**src/rtl/cuadro_painter.sv**
```systemverilog
// cuadro_painter: repaints the 4x2 grid of colour squares into the frame buffer, one pixel per clock.
// Build option PAINT_DIRTY_ONLY_EN: repaint only changed squares instead of the whole frame.
module cuadro_painter #(
   parameter int AW       = 15,
   parameter int DW       = 3,
   parameter int SCREEN_W = 160,
   parameter int SCREEN_H = 120,
   parameter int SQ_W     = 40,
   parameter int SQ_H     = 60
) (
   input  logic          clk,
   input  logic          rst,
   input  logic [DW-1:0] cuadroColores0,
   input  logic [DW-1:0] cuadroColores1,
   input  logic [DW-1:0] cuadroColores2,
   input  logic [DW-1:0] cuadroColores3,
   input  logic [DW-1:0] cuadroColores4,
   input  logic [DW-1:0] cuadroColores5,
   input  logic [DW-1:0] cuadroColores6,
   input  logic [DW-1:0] cuadroColores7,
   output logic [AW-1:0] mem_px_addr,
   output logic [DW-1:0] mem_px_data,
   output logic          px_wr,
   output logic          busy,
   output logic          done,
   output logic [2:0]    dbg_state
);

   localparam int NPIX = SCREEN_W * SCREEN_H;
   localparam int XW   = (SQ_W > 1) ? $clog2(SQ_W) : 1;
   localparam int YW   = (SQ_H > 1) ? $clog2(SQ_H) : 1;
   localparam logic [XW-1:0] X_LAST = XW'(SQ_W - 1);
   localparam logic [YW-1:0] Y_LAST = YW'(SQ_H - 1);
   localparam logic [AW-1:0] LINE_STEP = AW'(SCREEN_W - SQ_W + 1);

   typedef enum logic [2:0] {
      S_IDLE  = 3'd0,
      S_LOAD  = 3'd1,
      S_PAINT = 3'd2,
      S_NEXT  = 3'd3,
      S_DONE  = 3'd4
   } state_t;

   state_t                 state_q, state_d;
   logic [7:0][DW-1:0]     shadow_q, shadow_d;
   logic [7:0]             dirty_q, dirty_d;
   logic [2:0]             sel_q, sel_d;
   logic [XW-1:0]          x_q, x_d;
   logic [YW-1:0]          y_q, y_d;
   logic [AW-1:0]          addr_q, addr_d;
   logic [DW-1:0]          data_q, data_d;
   logic                   wr_q, wr_d;

   logic [7:0][DW-1:0]     col_in;
   logic [7:0]             diff;
   logic [7:0]             dirty_upd;
   logic [2:0]             load_sq;
   logic [2:0]             next_sq;

   // Top-left pixel of square idx: row = idx[2], col = idx[1:0].
   function automatic logic [AW-1:0] base_of(input logic [2:0] idx);
      logic [AW-1:0] row_off;
      logic [AW-1:0] col_off;
      row_off = idx[2] ? AW'(SQ_H * SCREEN_W) : '0;
      col_off = AW'(SQ_W * int'(idx[1:0]));
      return row_off + col_off;
   endfunction

   function automatic logic [2:0] lowest(input logic [7:0] m);
      logic [2:0] r;
      r = '0;
      for (int i = 7; i >= 0; i--) begin
         if (m[i]) r = 3'(i);
      end
      return r;
   endfunction

   assign col_in = {cuadroColores7, cuadroColores6, cuadroColores5, cuadroColores4,
                    cuadroColores3, cuadroColores2, cuadroColores1, cuadroColores0};

   always_comb begin
      diff = '0;
      for (int i = 0; i < 8; i++) begin
         diff[i] = (col_in[i] != shadow_q[i]);
      end
   end

`ifdef PAINT_DIRTY_ONLY_EN
   assign dirty_upd = dirty_q | diff;
`else
   assign dirty_upd = (|diff) ? 8'hFF : dirty_q;
`endif

   // LOAD re-evaluates the compare so a change landing between IDLE and the snapshot is not lost.
   assign load_sq = lowest(dirty_upd);
   assign next_sq = lowest(dirty_q);

   always_comb begin
      state_d  = state_q;
      shadow_d = shadow_q;
      dirty_d  = dirty_q;
      sel_d    = sel_q;
      x_d      = x_q;
      y_d      = y_q;
      addr_d   = addr_q;
      data_d   = data_q;
      wr_d     = 1'b0;
      case (state_q)
         S_IDLE: begin
            if (|dirty_upd) begin
               dirty_d = dirty_upd;
               state_d = S_LOAD;
            end
         end
         S_LOAD: begin
            shadow_d = col_in;
            dirty_d  = dirty_upd;
            sel_d    = load_sq;
            addr_d   = base_of(load_sq);
            data_d   = col_in[load_sq];
            x_d      = '0;
            y_d      = '0;
            wr_d     = 1'b1;
            state_d  = S_PAINT;
         end
         S_PAINT: begin
            if (x_q == X_LAST) begin
               x_d = '0;
               if (y_q == Y_LAST) begin
                  dirty_d[sel_q] = 1'b0;
                  state_d        = S_NEXT;
               end else begin
                  y_d    = y_q + YW'(1);
                  addr_d = addr_q + LINE_STEP;
                  wr_d   = 1'b1;
               end
            end else begin
               x_d    = x_q + XW'(1);
               addr_d = addr_q + AW'(1);
               wr_d   = 1'b1;
            end
         end
         S_NEXT: begin
            if (|dirty_q) begin
               sel_d   = next_sq;
               addr_d  = base_of(next_sq);
               data_d  = shadow_q[next_sq];
               x_d     = '0;
               y_d     = '0;
               wr_d    = 1'b1;
               state_d = S_PAINT;
            end else begin
               state_d = S_DONE;
            end
         end
         S_DONE: begin
            state_d = S_IDLE;
         end
         default: begin
            state_d = S_IDLE;
         end
      endcase
   end

   // All squares start dirty so the first pass after reset paints the full frame.
   always_ff @(posedge clk or posedge rst) begin
      if (rst) begin
         state_q  <= S_IDLE;
         shadow_q <= '0;
         dirty_q  <= '1;
         sel_q    <= '0;
         x_q      <= '0;
         y_q      <= '0;
         addr_q   <= '0;
         data_q   <= '0;
         wr_q     <= 1'b0;
      end else begin
         state_q  <= state_d;
         shadow_q <= shadow_d;
         dirty_q  <= dirty_d;
         sel_q    <= sel_d;
         x_q      <= x_d;
         y_q      <= y_d;
         addr_q   <= addr_d;
         data_q   <= data_d;
         wr_q     <= wr_d;
      end
   end

   assign mem_px_addr = addr_q;
   assign mem_px_data = data_q;
   assign px_wr       = wr_q;
   assign busy        = (state_q != S_IDLE);
   assign done        = (state_q == S_DONE);
   assign dbg_state   = state_q;

   a_addr_in_frame: assert property (@(posedge clk) disable iff (rst)
      wr_q |-> (32'(addr_q) < NPIX));

endmodule
```
**config.mk**
```make
export PLATFORM = asap7
export DESIGN_NAME = cuadro_painter
export DESIGN_NICKNAME = d
export VERILOG_FILES = /design/src/rtl/cuadro_painter.sv
export SDC_FILE = /design/constraint.sdc
export NUM_CORES = 1
export LEC_CHECK = 0
export BUFFER_PORTS_ARGS = -buffer_cell BUFx4_ASAP7_75t_R
export CAP_MARGIN = 20
export CORE_UTILIZATION = 54
export CORNER = TC
export DETAILED_ROUTE_END_ITERATION = 7
export GPL_ROUTABILITY_DRIVEN = 0
export PLACE_DENSITY = 0.78
export SYNTH_ARGS = -nofsm -noshare
export SYNTH_HDL_FRONTEND = slang
export SYNTH_SLANG_ARGS = --single-unit
export TNS_END_PERCENT = 50
```
**constraint.sdc**
```tcl
# times in ps, capacitances in fF
create_clock -name clk -period 480 [get_ports clk]
set_input_delay 72 -clock clk [delete_from_list [all_inputs] [get_ports clk]]
set_output_delay 72 -clock clk [all_outputs]
set_load 10 [all_outputs]
```
After elaboration in Yosys (flattened, before gate mapping)
Index checks and enable logic that the tools add are counted.

Word-level logic and storage cells: 117. Bits of input ports: 26. Register bits after elaboration: 69.

Reduce and logical (&&, ||, !) cells: 15. Muxes and demuxes: 52. $add $sub $neg: 6. Equality and inequality tests: 20. Bitwise operators: 2. Order comparisons: 4. Multipliers: 2.

Operators by type and width (count): $mux W3 (24); $mux W15 (3); $pmux W15 S3 (1); $pmux W6 S3 (2); $mux W8 (4); $add A14 B8 Y15 (2); $mux W14 (2); $mux W6 (4); $ne A3 B3 Y1 (8); $pmux W8 S3 (1); $reduce_or A8 Y1 (3); $bmux W3 S3 (2); $add A15 B1 Y15 const B (1); $add A15 B7 Y15 const B (1); $add A6 B1 Y6 const B (2); $eq A6 B6 Y1 const B (2); $lt A3 B4 Y1 const B (3); $pmux W3 S2 (2); $pmux W3 S4 (1); $mul A3 B2 Y5 const A (2); $ne A2 B2 Y1 const B (5); $reduce_bool A3 Y1 (3); $and A8 B8 Y8 (1); $not A8 Y8 (1); 14 further kinds (21).

Depth between registers and ports, before layout
Depth after elaboration: 14. Depth in mapped cells: 13.

Least setup slack after synthesis
OpenSTA, ideal clock, no wires.

Kind: register to register. From: register x_q[1]. To: register addr_q[14] (netlist: mem_px_addr[14]). Clock period less this slack: 479.2 ps. Setup slack: 0.8 ps. Library setup time: 18.6 ps. Cell stages (with the launch flop): 14. Data arrival time: 460.6 ps. Path through: DFFASRHQNx1 -> BUFx6f -> OR3x2 -> OR3x1 -> BUFx6f -> INVx2 -> FAx1 -> OR3x1 -> OA31x2 -> OA22x2 -> OR5x1 -> OR4x1 -> XNOR2x1 -> AND2x4.

Longest elaborated chain between the ends: 3. Elaborated cells between the ends (all ways): 5. Classes of those cells: eq/ne: 2; mux: 2; reduce/logical: 1.

Ends and longest elaborated chain: start, declared (line 48) `logic [XW-1:0] x_q, x_d;`; start signal, assigned (line 172) `x_q <= '0;`; start signal, assigned (line 182) `x_q <= x_d;`; $eq A6 B6 Y1 * (line 127) `if (x_q == X_LAST) begin`; $ne A3 B3 Y1 (no source line) or $mux W15 (tied branches); $reduce_and A3 Y1 (no source line) or $pmux W15 S3 (tied branches); end signal, assigned (line 184) `addr_q <= addr_d;`; end, declared (line 50) `logic [AW-1:0] addr_q, addr_d;`.

Mark *: on every way between the ends. The rest lies on a longest branch, timed or not. A chain may end at the register's enable or synchronous reset.

Worst setup path in the final report
Ends and elaborated chain as after synthesis.

==> flow_metrics.env <==
export IMPL_clk_latency_ps=64
export IMPL_startpoint="x_q[1]$_DFFE_PP0P_"
export IMPL_rows=41
export IMPL_antenna_cells=0
export IMPL_setup_worst_path_end="mem_px_addr[14]$_DFFE_PP0P_"
export IMPL_synth_cell_types=42
export IMPL_fmax_mhz=2170
export IMPL_p_clk_share_pct=40.5
export IMPL_grt_overflow=0
export IMPL_finalHoldViolCount=0
export IMPL_drc_errors=0
export IMPL_first_pass_iters=4
export IMPL_ioPinCount=50
export IMPL_grt_pass1_wl_mm=2.40
export IMPL_max_vdd_ir_drop_mv=2.12
export IMPL_pwr_share_comb_pct=13.1
export IMPL_end_kind="register"
export IMPL_fillCellCount=649
export IMPL_ys_ff_latch=69
export IMPL_tightest_slew_ps=177
export IMPL_cts_clk_slew_worst_paths_ps=25
export IMPL_synth_ff_type="DFFASRHQNx1"
export IMPL_hpwl_mm=1.09
export IMPL_vias=5283
export IMPL_synth_seq_area_share_pct=37.5
export IMPL_ant_nets=0
export IMPL_htreeDepth=3
export IMPL_syn_inst=503
export IMPL_fin_cells=705
export IMPL_wl_per_cell_um=2.09
export IMPL_drtIter0Drc=133
export IMPL_worstPathRequired_ps=528
export IMPL_ys_top_cells_by_area="DFFASRHQNx1 (38%), XNOR2x2 (6.4%), AO21x1 (6.3%), AOI211x1 (5.8%), OA21x2 (5.3%)"
export IMPL_setup_ws_ps=20.0
export IMPL_startpoint_type="register"
export IMPL_slew_viol_final=0
export IMPL_drive_gt1_share_pct=30.8
export IMPL_setup_tns_ps=0
export IMPL_cp_max_fo=6
export IMPL_ys_warn_count=1
export IMPL_grt_pass1_vias=4767
export IMPL_critPathKind="register to register"
export IMPL_p_seq_share_pct=46.4
export IMPL_dp_slack_ps=25.7
export IMPL_arrival_ps=508
export IMPL_outcome="finished clean"
export IMPL_routed_via_density=7.49
export IMPL_syn_area_um2=69.7
export IMPL_rsz0062_at_grt="no"
export IMPL_cts_tree="built"
export IMPL_finalPower_w=0.000279
export IMPL_final_nets=646
export IMPL_root_buffer="BUFx4"
export IMPL_cts_resized=0
export IMPL_setup_viol=0
export IMPL_yosysTopAreaCellShare_pct=37.5
export IMPL_rr_worst_depth=11
export IMPL_clock_sinks=69
export IMPL_track_usage_pct=10.4
export IMPL_dieWidth_um=13.4
export IMPL_die_h_um=13.4
export IMPL_grt_max_degree=28
export IMPL_syn_avg_cell_area_um2=0.138
export IMPL_dp_cells=689
export IMPL_leakage_nw=67.4
export IMPL_p_int_w=0.000193
export IMPL_port_buffers=49
export IMPL_start_util_pct=55.8
export IMPL_area_growth_pct=15.4
export IMPL_period_share_pct=95.8
export IMPL_power_per_cell_area_nw_per_um2=3480
export IMPL_postCtsSetupRepairBufs=0
export IMPL_r2r_start="x_q[1]$_DFFE_PP0P_"
export IMPL_min_path_type="input pin to register"
export IMPL_slew_headroom_pct=44.7
export IMPL_core_area_um2=125
export IMPL_drv_cap=0
export IMPL_r2r_end="mem_px_addr[14]$_DFFE_PP0P_"
export IMPL_skew_ps=4.22
export IMPL_synth_top_area_cell="DFFASRHQNx1"
export IMPL_r2r_setup_slack_ps=20
export IMPL_hold_buffers=0
export IMPL_switching_share_pct=30.8
export IMPL_numCtsBuffers=9
export IMPL_cts_max_path_buffers=2
export IMPL_die_area_um2=178
export IMPL_fin_crit_ps=460
export IMPL_post_route_util_pct=64.3
export IMPL_routed_wl_mm=1.47
export IMPL_power_switching_w=0.0000861
export IMPL_ys_async_sr_fraction_pct=100
## worst max-delay path, stage by stage, from the launching register on
cell	delay, ps
DFFASRHQNx1	65
OR3x2	42
OR3x1	36
INVx2	24
FAx1	41
OR3x1	36
OA31x2	27
OA22x2	28
OR5x1	61
OR4x1	47
XNOR2x1	16
AND2x4	20
## registers in the layout, indices dropped and copies added, names as in the netlist
name         flops
mem_px_addr     15
dirty_q          8
px_wr            1
shadow_q        24
y_q              6
x_q              6
mem_px_data      3
sel_q            3
dbg_state        3
## cells in the mapped netlist (4+ instances only)
| master | number |
|---|---|
| OR2x2 | 7 |
| AO21x1 | 50 |
| OR5x1 | 5 |
| INVx1 | 64 |
| AND5x1 | 4 |
| AND2x2 | 17 |
| BUFx6f | 5 |
| XNOR2x2 | 28 |
| AOI211x1 | 23 |
| NAND2x1 | 26 |
| AOI21x1 | 8 |
| AND3x1 | 18 |
| NOR2x1 | 7 |
| AO211x2 | 4 |
| OR3x1 | 33 |
| OA211x2 | 4 |
| OAI21x1 | 15 |
| DFFASRHQNx1 | 69 |
| OA21x2 | 36 |
| BUFx2 | 22 |
| AND4x1 | 8 |
| OR4x1 | 16 |
## worst min path at each step
stage                                        to                         from  depth (start not counted)
floorplan                dirty_q[1]$_DFFE_PP1P_       dirty_q[1]$_DFFE_PP1P_                          1
global placement         dirty_q[1]$_DFFE_PP1P_       dirty_q[1]$_DFFE_PP1P_                          1
detailed placement  mem_px_addr[13]$_DFFE_PP0P_  mem_px_addr[13]$_DFFE_PP0P_                          1
CTS                     shadow_q[7]$_DFFE_PP0P_            cuadroColores2[1]                          2
global route           shadow_q[17]$_DFFE_PP0P_            cuadroColores5[2]                          2
finish                  shadow_q[4]$_DFFE_PP0P_            cuadroColores1[1]                          2
## metrics by stage
stage               hold slack (ps)  instance area [µm²]
finish                         37.5                 80.4
global route                   33.0                 80.4
CTS                            36.9                 80.4
detailed placement             64.2                 78.8
global placement               63.2                 78.8
floorplan                      60.2                 72.6
## layout by cell type (no fill, tap or decap), types with 3 or more instances in the layout
cell | synthesis | routed
INVx1 | 64 | 63
AND5x1 | 4 | 4
NOR3x1 | 3 | 3
AOI211x1 | 23 | 23
NOR2x1 | 7 | 7
OAI21x1 | 15 | 15
OR3x1 | 33 | 33
BUFx3 | 1 | 16
OAI22x1 | 3 | 3
OA21x2 | 36 | 36
OA211x2 | 4 | 4
NAND2x1 | 26 | 26
AND3x1 | 18 | 18
OR4x1 | 16 | 16
OA22x2 | 3 | 3
AND4x1 | 8 | 8
AND2x2 | 17 | 17
INVx2 | 2 | 3
TIEHIx1 | 1 | 69
AO211x2 | 4 | 4
AOI21x1 | 8 | 8
BUFx4 | 0 | 58
OR5x1 | 5 | 5
DFFASRHQNx1 | 69 | 69
OR2x2 | 7 | 7
AO21x1 | 50 | 50
XNOR2x2 | 28 | 28
## cell type report
type                    count  area (µm²)  share of cell area (%)
clock inverters             5       0.423                   0.526
flip-flops and latches     69        26.2                    32.5
clock buffers              11        1.17                    1.45
inverters                  66        2.93                    3.65
well taps                  82        2.39                    2.97
tie cells                  69        3.02                    3.75
multi-input cells         337        37.7                    47.0
repair buffers             66        6.55                    8.14
## logic make-up (layout without fill, tap and decap cells)
kind of cell / count (synthesis) / after routing / synth area share (%)
xor gates and xnor gates: 31 / 31 / 7.18
AOI/OAI and AO/OA: 154 / 154 / 26.1
adders and majority gates: 2 / 2 / 0.586
DFF: 69 / 69 / 37.5
buffers and inverters: 96 / 148 / 8.20
and+or+nand+nor: 150 / 150 / 20.3
other: 1 / 69 / 0.0628
## power groups by stage
stage,clock network [W],registers (W),logic (W)
after global placement,0,0.000133,0.0000358
after floorplan,0,0.000133,0.0000256
after detailed placement,0,0.000133,0.0000361
after global routing,0.000120,0.000130,0.0000384
after CTS,0.000114,0.000130,0.0000363
final,0.000113,0.000130,0.0000366
## routing by layer
metal / global-route usage (%) / up-vias / routed length (µm)
M6: 0 / 0 / 0
M2: 24.6 / 2910 / 526
M5: 3.27 / 0 / 43
M3: 20.6 / 413 / 735
M1: - / 1906 / -
M4: 2.69 / 54 / 165
M7: 0 / - / 0
Note: power is estimated with default switching activity, not from simulation.
